<file path="src/rtl/tdm_pkg.sv">
// tdm_pkg
//   Constants and state encoding shared by the 16-channel TDM link
//   (the tdm_demux16 receiver and the matching transmitter).
//   N     : number of channels (power of two)
//   SEL_W : channel counter width, log2(N)
package tdm_pkg;

  localparam int N     = 16;
  localparam int SEL_W = 4;

  typedef enum logic {
    HUNT = 1'b0,
    SYNC = 1'b1
  } state_t;

endpackage

</file>
<file path="src/rtl/tdm_demux16_demux1to16.sv">
// demux1to16
//   Combinational 4-to-16 one-hot decoder. Produces the per-slot write enables
//   for the receiver's shadow frame register.
// Ports:
//   sel : slot index to enable
//   en  : global enable; when low, no output is asserted
//   y   : one-hot slot enables, y[k] selects slot k
module demux1to16
  import tdm_pkg::*;
(
  input  logic [SEL_W-1:0] sel,
  input  logic             en,
  output logic [0:N-1]     y
);

  always_comb begin
    y = '0;
    if (en) begin
      y[sel] = 1'b1;
    end
  end

endmodule

</file>
<file path="src/rtl/tdm_demux16.sv">
// tdm_demux16
//   Receive end of the 16-channel TDM link. Locks onto the frame-sync marker,
//   steers each accepted bit into its channel slot and presents a complete
//   frame with a one-cycle valid strobe. Early syncs abort the partial frame
//   and raise a one-cycle err strobe.
// Ports:
//   Clock  : rising-edge clock
//   Resetn : synchronous active-low reset
//   d      : serial data bit for the current slot
//   en     : slot strobe, d and fsync are sampled only when high
//   fsync  : frame sync, marks the current bit as channel 0
//   Q      : last complete frame, Q[k] = channel k
//   valid  : one-cycle pulse when Q is updated
//   err    : one-cycle pulse when a frame is aborted by an early fsync
//   ch     : slot the next accepted bit will be written to
//   locked : high while in SYNC
//
// state | meaning
// HUNT  | waiting for the first fsync, all bits discarded
// SYNC  | framed, every accepted bit is written to its slot
module tdm_demux16
  import tdm_pkg::*;
(
  input  logic             Clock,
  input  logic             Resetn,
  input  logic             d,
  input  logic             en,
  input  logic             fsync,
  output logic [0:N-1]     Q,
  output logic             valid,
  output logic             err,
  output logic [SEL_W-1:0] ch,
  output logic             locked
);

  state_t           state, state_nxt;
  logic [SEL_W-1:0] ch_nxt;
  logic [SEL_W-1:0] wr_sel;
  logic             accept;
  logic             early;
  logic             frame_end;
  logic [0:N-1]     wr_en;
  logic [0:N-1]     shadow;
  // Frame completion and early sync are both reported one edge after the
  // edge that samples the causing bit, so each goes through a pending stage.
  logic             done_pend;
  logic             early_pend;

  always_comb begin
    state_nxt = state;
    ch_nxt    = ch;
    wr_sel    = ch;
    accept    = 1'b0;
    early     = 1'b0;
    frame_end = 1'b0;
    if (en) begin
      unique case (state)
        HUNT: begin
          if (fsync) begin
            accept    = 1'b1;
            wr_sel    = '0;
            ch_nxt    = SEL_W'(1);
            state_nxt = SYNC;
          end
        end
        SYNC: begin
          accept = 1'b1;
          if (fsync) begin
            // A sync anywhere but slot 0 restarts the frame.
            wr_sel = '0;
            ch_nxt = SEL_W'(1);
            early  = (ch != '0);
          end else begin
            ch_nxt    = ch + 1'b1;
            frame_end = (ch == SEL_W'(N - 1));
          end
        end
      endcase
    end
  end

  demux1to16 u_demux (
    .sel (wr_sel),
    .en  (accept),
    .y   (wr_en)
  );

  always_ff @(posedge Clock) begin
    if (!Resetn) begin
      state      <= HUNT;
      ch         <= '0;
      shadow     <= '0;
      Q          <= '0;
      valid      <= 1'b0;
      err        <= 1'b0;
      done_pend  <= 1'b0;
      early_pend <= 1'b0;
    end else begin
      state <= state_nxt;
      ch    <= ch_nxt;
      for (int k = 0; k < N; k++) begin
        if (wr_en[k]) begin
          shadow[k] <= d;
        end
      end
      done_pend  <= frame_end;
      early_pend <= early;
      valid      <= done_pend;
      err        <= early_pend;
      // shadow still holds the finished frame here; a new slot-0 write on
      // this same edge lands after the copy.
      if (done_pend) begin
        Q <= shadow;
      end
    end
  end

  assign locked = (state == SYNC);

endmodule

</file>
<file path="config.mk">
export PLATFORM = ihp-sg13g2
export DESIGN_NAME = tdm_demux16
export DESIGN_NICKNAME = d
export VERILOG_FILES = /design/src/rtl/tdm_pkg.sv /design/src/rtl/tdm_demux16_demux1to16.sv /design/src/rtl/tdm_demux16.sv
export SDC_FILE = /design/constraint.sdc
export NUM_CORES = 1
export LEC_CHECK = 0
export BUFFER_PORTS_ARGS = -buffer_cell sg13g2_buf_4
export CAP_MARGIN = 20
export CORE_AREA = 18 18 96 99
export DETAILED_ROUTE_END_ITERATION = 6
export DIE_AREA = 0 0 114 117
export PLACE_DENSITY = 0.84
export SLEW_MARGIN = 10
export SYNTH_ARGS = -nofsm -noshare
export SYNTH_HDL_FRONTEND = slang
export SYNTH_SLANG_ARGS = --single-unit
</file>
<file path="constraint.sdc">
create_clock -name Clock -period 2.81 [get_ports Clock]
set_input_delay 0.1405 -clock Clock [delete_from_list [all_inputs] [get_ports Clock]]
set_output_delay 0.1405 -clock Clock [all_outputs]
set_load 0.01 [all_outputs]
</file>
Word-level counts from Yosys, hierarchy flattened. Index checks and enable logic that the tools add are counted.

Add/subtract/negate cells: 1. Magnitude comparators: 2. Equal/unequal tests: 2. Muxes and demuxes: 12. Bitwise gates (word level): 4. Reductions and logical operators: 5.

Operators with widths (count): $mux 16 (1); $mux 4 (4); $pmux 4 s2 (1); $ge 5x5->1 const B (1); $lt 5x1->1 const B (1); $not 4->5 (1); $add 4x1->4 const B (1); $demux 1 s4 (1); $eq 4x4->1 const B (1); $mux 1 (4); $reduce_and 4->1 (1); $reduce_bool 4->1 (1); $reduce_or 4->1 (1); $not 1->1 (3); $ne 2x2->1 const B (1); $pmux 1 s2 (1); $reduce_and 2->1 (1); $logic_and 1x1->1 (1).

Flip-flop bits (word level): 41. Input port bits: 5. Output and inout bits: 23. Logic and storage cells: 49.

Depth between registers and ports, before layout. Gate-level depths: netlist (run 1).

Word-level depth: 8. Gate-level depth with buffers: 5. Gate-level depth less buffers: 4.

Cells and area by module. A second synthesis (run 1) with hierarchy kept.

Cell total of the unflattened synthesis: 202. Area, all modules: 3407.4 sq um.

By module, submodules not included: tdm_demux16 (instances 1, cells an instance 179, area each 3193.3 sq um, seq. area each 2008.5 sq um); demux1to16 (instances 1, cells an instance 23, area each 214.1 sq um, seq. area each 0.0 sq um).

Worst setup path after synthesis (run 1). No wires, ideal clock.

Path type: register to register. From: register state, in the netlist locked. To: register shadow[9] (netlist name). Setup time: 0.122 ns. Arrival time: 0.868 ns. Data required time: 2.688 ns. Setup slack: 1.820 ns. Stages on the path, launching flop included: 5. Buffers on the path: 1. Period minus slack after synthesis: 0.990 ns. Path through: dfrbpq_1 buf_8 nand4_1 nor3_1 mux2_1.

Longest elaborated chain between the ends: 4.

RTL lines: from (decl) (RTL line tdm_demux16.sv:36) `state_t state, state_nxt;`; from (signal assigned) (RTL line tdm_demux16.sv:99) `state <= state_nxt;`; $not 1->1; $pmux 1 s2 (*) (RTL line tdm_demux16.sv:57) `unique case (state)`; $mux 1 (*) (RTL line tdm_demux16.sv:56) `if (en) begin`; $mux 16 (*) (RTL line tdm_demux16_demux1to16.sv:18) `if (en) begin`; to (signal assigned) (RTL line tdm_demux16.sv:92) `shadow <= '0;`; to (signal, indexed assignment) (RTL line tdm_demux16.sv:103) `shadow[k] <= d;`; to (decl) (RTL line tdm_demux16.sv:43) `logic [0:N-1] shadow;`.

Every way passes the cells marked *; elsewhere a longest branch is shown, timed or not. A chain may end at the register's enable or synchronous reset.

Worst setup path in the final report (run 1).
From: register ch[1]. To: register shadow[7] (netlist name).

Longest elaborated chain between the ends: 8. Elaborated cells on any way between the ends: 9. Classes of those cells: order compare: 2; mux: 5; bitwise: 1; reduce/logical: 1.

RTL lines: from (decl) (RTL line tdm_demux16.sv:32) `output logic [SEL_W-1:0] ch,`; from (signal assigned) (RTL line tdm_demux16.sv:100) `ch <= ch_nxt;`; $mux 4 (RTL line tdm_demux16.sv:59, tdm_demux16.sv:68); $mux 4 (*) (RTL line tdm_demux16.sv:56); $not 4->5 (not written as such) (*) (RTL line tdm_demux16_demux1to16.sv:19) `y[sel] = 1'b1;`; $ge 5x5->1 (not written as such) or $lt 5x1->1 (tied branches) (RTL line tdm_demux16_demux1to16.sv:19); $logic_and 1x1->1 (not written as such) (RTL line tdm_demux16_demux1to16.sv:19); $mux 1 (not written as such) (RTL line tdm_demux16_demux1to16.sv:19); $demux 1 s4 (*) (RTL line tdm_demux16_demux1to16.sv:19); $mux 16 (*) (RTL line tdm_demux16_demux1to16.sv:18).

Marks and branches as above.

==> impl_metrics.env, run 1 <==
export IMPL_fin_total_pwr_w=0.001090
export IMPL_mappedNetlistArea_um2=3524
export IMPL_clockPowerShare=0.239
export IMPL_remaining_drc_errors=0
export IMPL_num_rows=21
export IMPL_holdBufCountCts=0
export IMPL_viasPerCell=5.160
export IMPL_maxCapViolCount=0
export IMPL_period_share=0.3982
export IMPL_vias_in_the_first_global_route=1435
export IMPL_layout_drive_gt1_share=0.1445
export IMPL_worst_pin_slew_ns=0.3485
export IMPL_timing_worst_setup_path_type="reg2reg"
export IMPL_via_total_after_detailed_routing=1357
export IMPL_worstPathArrival_ns=1.22
export IMPL_clk_insertion_delay_late_ns=0.23
export IMPL_tritoncts_num_buffers=9
export IMPL_outcome="finished clean"
export IMPL_totalNegativeSetupSlack_ns=0
export IMPL_start_util=0.5708
export IMPL_cts_sink_count=41
export IMPL_post_place_cells=247
export IMPL_die_width_um=114
export IMPL_synth_seq_area_share=0.5700
export IMPL_worst_hold_path_type="in2reg"
export IMPL_max_slew_margin_rel=0.8610
export IMPL_htree_num_levels=3
export IMPL_finalWirelength_um=5226
export IMPL_post_cts_repair_setup_buffers=0
export IMPL_p_int_w=0.0009284
export IMPL_ys_seq_elements=41
export IMPL_tap_cells=0
export IMPL_clock_tree_buffer_depth=2
export IMPL_vdd_ir_drop_max_mv=2.505
export IMPL_grt_antenna_before_repair=0
export IMPL_area_growth_syn_to_layout_pct=23.79
export IMPL_routedWlPerCell_um=19.87
export IMPL_gp_congestion=0.4904
export IMPL_count_of_pins_over_their_slew_limit=0
export IMPL_gr_usage_all_layers=0.05925
export IMPL_fanout_violations=0
export IMPL_synth_warning_count=1
export IMPL_period_needed_ns=1.119
export IMPL_pwr_share_comb=0.033
export IMPL_report_final_hold_viol_count=0
export IMPL_timing_limited_maximum_frequency_ghz=0.8937
export IMPL_synthCells=179
export IMPL_power_share_sequential=0.728
export IMPL_critical_path_required_ns=2.91
export IMPL_dp_hpwl_um=4033
export IMPL_layout_nets=263
export IMPL_fill_cells=297
export IMPL_stdcell_count=263
export IMPL_timing_critical_path_from_type="flip-flop"
export IMPL_synthDominantCellAreaShare=0.5700
export IMPL_unrepaired_setup_endpoints_after_global_routing="false"
export IMPL_post_synth_num_cell_types=24
export IMPL_fin_skew_ns=0.006562
export IMPL_grt_start_max_net_pins=9
export IMPL_setup_violations=0
export IMPL_tritoncts="built"
export IMPL_worstPathMaxFanout=8
export IMPL_num_io_pins=28
export IMPL_synth_top_area_cell="sg13g2_dfrbpq_1"
export IMPL_total_leakage_power_nw=136.2
export IMPL_cts_root_buffer_cell="sg13g2_buf_4"
export IMPL_starting_drt_drc_count=66
export IMPL_yosys_top_cells_area="sg13g2_dfrbpq_1 (57%), sg13g2_mux2_1 (14%), sg13g2_and2_1 (8.5%)"
export IMPL_power_switching_share=0.1480
export IMPL_route_antenna_remaining_nets=0
export IMPL_synth_avg_cell_area_um2=19.68
export IMPL_p_sw_w=0.0001612
export IMPL_coreArea_um2=6173
export IMPL_powerDensity_nw_per_um2=249.8
export IMPL_ant_diodes=0
export IMPL_dieArea_um2=13340
export IMPL_cts_resized=0
export IMPL_worst_setup_path_end_kind="flip-flop"
export IMPL_final_core_area_utilization=0.7066
export IMPL_io_buffer_count=27
export IMPL_clk_pin_slew_ns=0.05
export IMPL_hold_ws_ns=0.1182
export IMPL_grt_remaining_overflow=0
export IMPL_dr_pass1_iters=4
export IMPL_die_h_um=117
export IMPL_grt_first_pass_wirelength_um=8748
[worst max-delay path, cell delays in order (launching register included)]
cell and delay (ns):
sg13g2_dfrbpq_1 0.26, sg13g2_buf_1 0.20, sg13g2_nand4_1 0.17, sg13g2_nor3_1 0.22, sg13g2_nand2_1 0.09, sg13g2_o21ai_1 0.05
[routing by layer]
layer,wire length [um],global-route usage,up-vias
Metal4,107,0,0
Metal2,3007,0.1577,574
Metal1,-,-,764
Metal5,0,0,-
Metal3,2111,0.08614,19
[power by group through the flow]
stage / Sequential, W / Combinational (W) / Clock, W
after floorplan: 0.000803 / 0.0000254 / 0
after CTS: 0.000793 / 0.0000353 / 0.000264
after global routing: 0.000792 / 0.0000409 / 0.000288
after global placement: 0.000803 / 0.0000344 / 0
after detailed placement: 0.000803 / 0.0000351 / 0
final: 0.000793 / 0.0000360 / 0.000261
[stage by stage]
| step | setup slack (ns) | instance area, um2 |
|---|---|---|
| floorplan | 1.820 | 3814 |
| global placement | 1.720 | 4193 |
| detailed placement | 1.683 | 4193 |
| CTS | 1.686 | 4362 |
| global route | 1.554 | 4362 |
| finish | 1.691 | 4362 |
[path summary, 6_finish.rpt]
path / end / slack, ns / cells after the start / startpoint
worst max register to register: shadow[7]$_SDFFE_PN0P_ / 1.69 / 5 / ch[1]$_SDFFE_PN0P_
worst max-delay path: shadow[7]$_SDFFE_PN0P_ / 1.69 / 5 / ch[1]$_SDFFE_PN0P_
worst min register to register: err$_SDFF_PN0_ / 0.27 / 1 / early_pend$_SDFF_PN0_
worst min-delay path: early_pend$_SDFF_PN0_ / 0.12 / 3 / fsync
[registers in the layout, summed over array words and instances (netlist names)]
| signal | flops |
|---|---|
| valid | 1 |
| early_pend | 1 |
| err | 1 |
| shadow | 16 |
| ch | 4 |
| done_pend | 1 |
| locked | 1 |
| Q | 16 |
[layout make-up]
class,instances,area (um2),area share
Sequential cell,41,2009,0.4605
Multi-Input combinational cell,119,1359,0.3116
Timing Repair Buffer,44,515.3,0.1181
Tie cell,41,297.6,0.06822
Clock inverter,7,38.10,0.008735
Inverter,2,12.70,0.002912
Clock buffer,9,130.6,0.02995
[cells in the mapped netlist]
cell / n
sg13g2_buf_8: 1
sg13g2_nor2b_1: 3
sg13g2_a22oi_1: 2
sg13g2_buf_1: 13
sg13g2_nor4_2: 1
sg13g2_and3_1: 2
sg13g2_mux2_1: 28
sg13g2_inv_2: 1
sg13g2_and4_1: 1
sg13g2_dfrbpq_1: 41
sg13g2_nand3b_1: 1
sg13g2_nor4_1: 4
sg13g2_nand2b_1: 4
sg13g2_and2_1: 33
sg13g2_buf_2: 2
sg13g2_inv_1: 1
sg13g2_a21oi_1: 4
sg13g2_tiehi: 1
sg13g2_nand4_1: 3
sg13g2_nor3_1: 8
sg13g2_o21ai_1: 9
sg13g2_nand3_1: 5
sg13g2_nand2_1: 7
sg13g2_nor2_1: 4
[cell families (layout without fill, tap and decap cells)]
kind of cell / count (synthesis) / count (layout) / synth area share
compound gates: 15 / 15 / 0.03963
buf+inv: 18 / 62 / 0.04223
flops: 41 / 41 / 0.5700
mux: 28 / 28 / 0.1442
other cells: 1 / 41 / 0.002060
simple gates: 76 / 76 / 0.2019
[layout by cell type (no fill, tap or decap), types with 5 or more instances in the layout]
cell	n
sg13g2_buf_1	17
sg13g2_dfrbpq_1	41
sg13g2_nand2_1	7
sg13g2_inv_1	8
sg13g2_mux2_1	28
sg13g2_nor3_1	8
sg13g2_tiehi	41
sg13g2_buf_4	36
sg13g2_and2_1	33
sg13g2_o21ai_1	9
sg13g2_nand3_1	5
No activity file was read; power rests on OpenSTA's default activity.
==> inputs of run 2 (changes only) <==
--- a/config.mk
+++ b/config.mk
@@ -7,10 +7,10 @@
 export LEC_CHECK = 0
 export BUFFER_PORTS_ARGS = -buffer_cell sg13g2_buf_4
 export CAP_MARGIN = 20
-export CORE_AREA = 18 18 96 99
+export CORE_AREA = 18 18 127 87
 export DETAILED_ROUTE_END_ITERATION = 6
-export DIE_AREA = 0 0 114 117
-export PLACE_DENSITY = 0.84
+export DIE_AREA = 0 0 145 105
+export PLACE_DENSITY = 0.75
 export SLEW_MARGIN = 10
 export SYNTH_ARGS = -nofsm -noshare
 export SYNTH_HDL_FRONTEND = slang
==> constraint.sdc (replaced) <==
create_clock -name Clock -period 1 [get_ports Clock]
set_input_delay 0.05 -clock Clock [delete_from_list [all_inputs] [get_ports Clock]]
set_output_delay 0.05 -clock Clock [all_outputs]
set_load 0.01 [all_outputs]
==> impl_metrics.env, run 2 (synthesized netlist as in run 1, its figures left out) <==
export IMPL_unrepaired_setup_endpoints_after_global_routing="true"
export IMPL_routedWlPerCell_um=21.69
export IMPL_num_io_pins=28
export IMPL_gp_congestion=0.4685
export IMPL_fill_cells=387
export IMPL_period_share=1.004
export IMPL_layout_commonest_cell="sg13g2_tiehi"
export IMPL_io_buffer_count=27
export IMPL_ant_diodes=0
export IMPL_multi_input_area_um2=1415
export IMPL_tritoncts="built"
export IMPL_worst_setup_path_end_kind="flip-flop"
export IMPL_clock_tree_buffer_depth=2
export IMPL_report_final_hold_viol_count=0
export IMPL_coreArea_um2=7381
export IMPL_cts_root_buffer_cell="sg13g2_buf_4"
export IMPL_critical_path_required_ns=1.12
export IMPL_power_switching_share=0.1482
export IMPL_power_share_sequential=0.724
export IMPL_timing_limited_maximum_frequency_ghz=0.9958
export IMPL_cts_sink_count=41
export IMPL_worstPathArrival_ns=1.12
export IMPL_reg_top3="Q: 16 flops, shadow: 16 flops, ch: 4 flops"
export IMPL_grt_first_pass_wirelength_um=9432
export IMPL_period_needed_ns=1.004
export IMPL_powerDensity_nw_per_um2=679.9
export IMPL_final_cell_mix="sg13g2_tiehi (41), sg13g2_dfrbpq_1 (40), sg13g2_buf_4 (36)"
export IMPL_dp_hpwl_um=4426
export IMPL_p_int_w=0.002621
export IMPL_viasPerCell=5.376
export IMPL_p_sw_w=0.0004559
export IMPL_violations="negative setup slack"
export IMPL_maxCapViolCount=0
export IMPL_grt_remaining_overflow=0
export IMPL_timing_critical_path_from_type="flip-flop"
export IMPL_tritoncts_num_buffers=9
export IMPL_grt_start_max_net_pins=9
export IMPL_grt_antenna_before_repair=0
export IMPL_finalWirelength_um=5877
export IMPL_total_leakage_power_nw=203.7
export IMPL_layout_nets=271
export IMPL_ff_latch_area_um2=2010
export IMPL_fin_skew_ns=0.004584
export IMPL_place_worst_setup_slack_ns=-0.02081
export IMPL_holdBufCountCts=0
export IMPL_die_h_um=105
export IMPL_layout_drive_gt1_share=0.2103
export IMPL_fanout_violations=0
export IMPL_worst_hold_path_type="in2reg"
export IMPL_route_antenna_remaining_nets=0
export IMPL_max_slew_margin_rel=0.9143
export IMPL_num_rows=18
export IMPL_via_total_after_detailed_routing=1457
export IMPL_totalNegativeSetupSlack_ns=-0.004221
export IMPL_die_width_um=145
export IMPL_remaining_drc_errors=0
export IMPL_worstPathMaxFanout=7
export IMPL_worst_path_buf_inv=1
export IMPL_outcome="complete, but fails checks"
export IMPL_dr_pass1_iters=4
export IMPL_setup_violations=1
export IMPL_worst_path_max_delay_cell="sg13g2_dfrbpq_1"
export IMPL_final_worst_slack_ns=-0.004221
export IMPL_vdd_ir_drop_max_mv=5.576
export IMPL_crit_chain="nand3_1 -> buf_1 -> nor4_1 -> mux2_1"
export IMPL_htree_num_levels=3
export IMPL_worst_path_dominant_cell_family="simple AND/OR/NAND/NOR gates"
export IMPL_area_growth_syn_to_layout_pct=28.42
export IMPL_timing_worst_setup_path_type="reg2reg"
export IMPL_start_util=0.4774
export IMPL_clk_pin_slew_ns=0.05
export IMPL_gr_usage_all_layers=0.05697
export IMPL_starting_drt_drc_count=64
export IMPL_pwr_share_comb=0.039
export IMPL_slowest_delay_ns=0.23
export IMPL_worst_pin_slew_ns=0.2148
export IMPL_vias_in_the_first_global_route=1484
export IMPL_dieArea_um2=15230
export IMPL_clk_insertion_delay_late_ns=0.23
export IMPL_tap_cells=0
export IMPL_count_of_pins_over_their_slew_limit=0
export IMPL_clockPowerShare=0.237
run 2: changes by cell type in the layout (fill, tap and decap cells not counted), sizes merged:
cell | previous run | this run
buf | 53 | 61
run 2: metrics by stage:
stage	area [um2]	std cells	power [W]	utilization	hold WS, ns
finish	4525	271	0.003077	0.6131	0.03333
floorplan	3814	219	0.002326	-	0.1766
detailed placement	4280	255	0.002366	0.5799	0.2593
CTS	4451	271	0.003095	0.6030	0.01852
global route	4525	271	0.003190	0.6131	0.01305
global placement	4280	255	0.002364	0.5799	0.2521
run 2: layer usage:
metal	vias to the layer above	GRT usage	routed length, um
Metal4	0	0	110
Metal1	785	-	-
Metal3	29	0.09253	2677
Metal2	643	0.1427	3089
Metal5	-	0	0
run 2: final cells by class:
type	instances	area share
tie cells	41	0.06576
flip-flops and latches	41	0.4443
clock buffers	9	0.02887
multi-input cells	119	0.3128
repair buffers	52	0.1371
inverters	2	0.002807
clock inverters	7	0.008420
run 2: path summary, 6_finish.rpt:
path	start	endpoint	slack (ns)	cells after the start
max	locked$_SDFFE_PN0P_	shadow[4]$_SDFFE_PN0P_	-0.004	4
min	d	shadow[3]$_SDFFE_PN0P_	0.03	3
max reg2reg	locked$_SDFFE_PN0P_	shadow[4]$_SDFFE_PN0P_	-0.004	4
min reg2reg	early_pend$_SDFF_PN0_	err$_SDFF_PN0_	0.27	1
run 2: repair_timing:
action                     4_1_cts  5_1_grt
setup buffers                    0        0
gates resized for setup          1       12
gates cloned                     0        0
pin swaps                        0        4
setup endpoints to repair        2        9
run 2: power by group through the flow:
stage	registers, W	logic (W)	clock network [W]
CTS	0.00223	0.000111	0.000758
detailed placement	0.00226	0.000110	0
global placement	0.00225	0.000109	0
global route	0.00222	0.000134	0.000832
floorplan	0.00226	0.0000712	0
finish	0.00223	0.000119	0.000730
run 2: worst reg2reg max path: cells and delay by family, from the launching register on:
kind / cells / stage delay [ns]
multiplexers: 1 / 0.20
buffers and inverters: 1 / 0.17
AND/OR/NAND/NOR: 2 / 0.30
flip-flops: 1 / 0.23
==> inputs of run 3 (changes only) <==
==> constraint.sdc (replaced) <==
create_clock -name Clock -period 1 [get_ports Clock]
set_input_delay 0.2 -clock Clock [delete_from_list [all_inputs] [get_ports Clock]]
set_output_delay 0.2 -clock Clock [all_outputs]
set_load 0.01 [all_outputs]
==> impl_metrics.env, run 3 (synthesized netlist as in run 1, its figures left out) <==
export IMPL_outcome="finished clean"
export IMPL_worstPathMaxFanout=7
export IMPL_routedWlPerCell_um=21.58
export IMPL_dieArea_um2=15230
export IMPL_tritoncts_num_buffers=9
export IMPL_finalWirelength_um=5847
export IMPL_viasPerCell=5.258
export IMPL_r2r_end="shadow[8]$_SDFFE_PN0P_"
export IMPL_crit_chain="nand3_1 -> buf_4 -> nor4_1 -> mux2_1"
export IMPL_fanout_violations=0
export IMPL_max_slew_margin_rel=0.9217
export IMPL_fin_skew_ns=0.01018
export IMPL_layout_commonest_cell="sg13g2_tiehi"
export IMPL_route_antenna_remaining_nets=0
export IMPL_slowest_delay_ns=0.22
export IMPL_remaining_drc_errors=0
export IMPL_worstPathArrival_ns=1.07
export IMPL_final_core_area_utilization=0.6138
export IMPL_hold_path_depth=2
export IMPL_die_width_um=145
export IMPL_fill_cells=392
export IMPL_report_final_hold_viol_count=0
export IMPL_worst_path_buf_inv=1
export IMPL_cts_sink_count=41
export IMPL_period_share=0.9501
export IMPL_worst_hold_path_type="in2reg"
export IMPL_maxCapViolCount=0
export IMPL_r2r_start="locked$_SDFFE_PN0P_"
export IMPL_worstHoldEndpoint="ch[3]$_SDFFE_PN0P_"
export IMPL_coreArea_um2=7381
export IMPL_timing_critical_path_from_type="flip-flop"
export IMPL_tap_cells=0
export IMPL_layout_drive_gt1_share=0.2140
export IMPL_area_growth_syn_to_layout_pct=28.58
export IMPL_hold_path_startpoint="Resetn"
export IMPL_final_cell_mix="sg13g2_tiehi (41), sg13g2_buf_4 (38), sg13g2_dfrbpq_1 (36)"
export IMPL_wl_metal4_um=223
export IMPL_worst_pin_slew_ns=0.1963
export IMPL_stdcell_area_um2=4531
export IMPL_grt_start_max_net_pins=9
export IMPL_dr_max_layer_used="Metal4"
export IMPL_worst_path_dominant_cell_family="simple AND/OR/NAND/NOR gates"
export IMPL_gp_congestion=0.4668
export IMPL_die_h_um=105
export IMPL_num_rows=18
export IMPL_critical_path_required_ns=1.12
export IMPL_layout_nets=271
export IMPL_vias_in_the_first_global_route=1459
export IMPL_total_leakage_power_nw=200.4
export IMPL_powerDensity_nw_per_um2=682.2
export IMPL_timing_worst_setup_path_type="reg2reg"
export IMPL_metal3_wirelength_um=2596
export IMPL_reg2regPathDepth=4
export IMPL_placement_cell_area_um2=4286
export IMPL_worst_path_max_delay_cell="sg13g2_dfrbpq_2"
export IMPL_clock_tree_buffer_depth=2
export IMPL_htree_num_levels=3
export IMPL_worst_setup_path_end_kind="flip-flop"
export IMPL_via_total_after_detailed_routing=1425
export IMPL_setup_violations=0
export IMPL_reg_top3="Q: 16 flops, shadow: 16 flops, ch: 4 flops"
export IMPL_gr_usage_all_layers=0.05704
export IMPL_post_cts_repair_setup_buffers=0
export IMPL_starting_drt_drc_count=57
export IMPL_ant_diodes=0
export IMPL_tritoncts="built"
export IMPL_count_of_pins_over_their_slew_limit=0
export IMPL_grt_antenna_before_repair=0
export IMPL_clk_pin_slew_ns=0.05
export IMPL_cts_root_buffer_cell="sg13g2_buf_4"
export IMPL_grt_remaining_overflow=0
export IMPL_timing_limited_maximum_frequency_ghz=1.052
export IMPL_drt_metal2_wl_um=3027
export IMPL_num_io_pins=28
export IMPL_dp_hpwl_um=4518
export IMPL_period_needed_ns=0.9501
export IMPL_grt_first_pass_wirelength_um=9273
export IMPL_start_util=0.4774
export IMPL_io_buffer_count=27
export IMPL_vdd_ir_drop_max_mv=5.370
export IMPL_dr_pass1_iters=6
export IMPL_setup_slack_on_the_worst_flop_to_flop_path_ns=0.05
export IMPL_clk_insertion_delay_late_ns=0.24
export IMPL_fin_total_pwr_w=0.003091
[run 3: layer usage]
layer,up-vias,GRT usage
Metal2,601,0.1481
Metal3,41,0.08820
Metal1,783,-
Metal4,0,0.0009533
Metal5,-,0
[run 3: worst max path at each step]
| stage | from | to | slack (ns) | cells after the start |
|---|---|---|---|---|
| finish | locked$_SDFFE_PN0P_ | shadow[8]$_SDFFE_PN0P_ | 0.05 | 4 |
| global route | locked$_SDFFE_PN0P_ | shadow[8]$_SDFFE_PN0P_ | -0.01 | 4 |
| CTS | ch[0]$_SDFFE_PN0P_ | shadow[15]$_SDFFE_PN0P_ | -0.01 | 5 |
| detailed placement | fsync | shadow[6]$_SDFFE_PN0P_ | -0.06 | 6 |
| global placement | fsync | shadow[12]$_SDFFE_PN0P_ | -0.01 | 6 |
| floorplan | locked$_SDFFE_PN0P_ | shadow[9]$_SDFFE_PN0P_ | 0.01 | 4 |
[run 3: final cells by class]
type                       instances  area [um2]  share of cell area
clock inverter                     7       38.10            0.008410
inverter                           2       12.70            0.002803
clock buffer                       9       130.6             0.02883
sequential                        41        2018              0.4453
multi-input combinational        119        1424              0.3144
tie                               41       297.6             0.06568
timing repair buffer              52       609.6              0.1346
[run 3: power by group]
| group | internal, W | switching, W | total, W |
|---|---|---|---|
| Combinational | 0.0000400 | 0.0000683 | 0.000108 |
| Clock | 0.000352 | 0.000399 | 0.000751 |
| Sequential | 0.00222 | 0.00000755 | 0.00223 |
| Total | 0.00262 | 0.000475 | 0.00309 |
[run 3: stage by stage]
stage | cells | TNS [ns] | hold WS (ns) | setup slack, ns
6_report | 271 | 0 | 0.1441 | 0.04987
3_3_place_gp | 255 | -0.03242 | 0.2588 | -0.01245
4_1_cts | 271 | -0.01108 | 0.1384 | -0.01108
2_1_floorplan | 219 | 0 | 0.2490 | 0.009532
5_1_grt | 271 | -0.01183 | 0.1303 | -0.01183
3_5_place_dp | 255 | -0.1827 | 0.2612 | -0.05898
[run 3: timing repair]
item,4_1_cts,5_1_grt
pin swaps,0,2
hold buffers,0,0
setup endpoints to repair,2,17
resized for setup,1,14
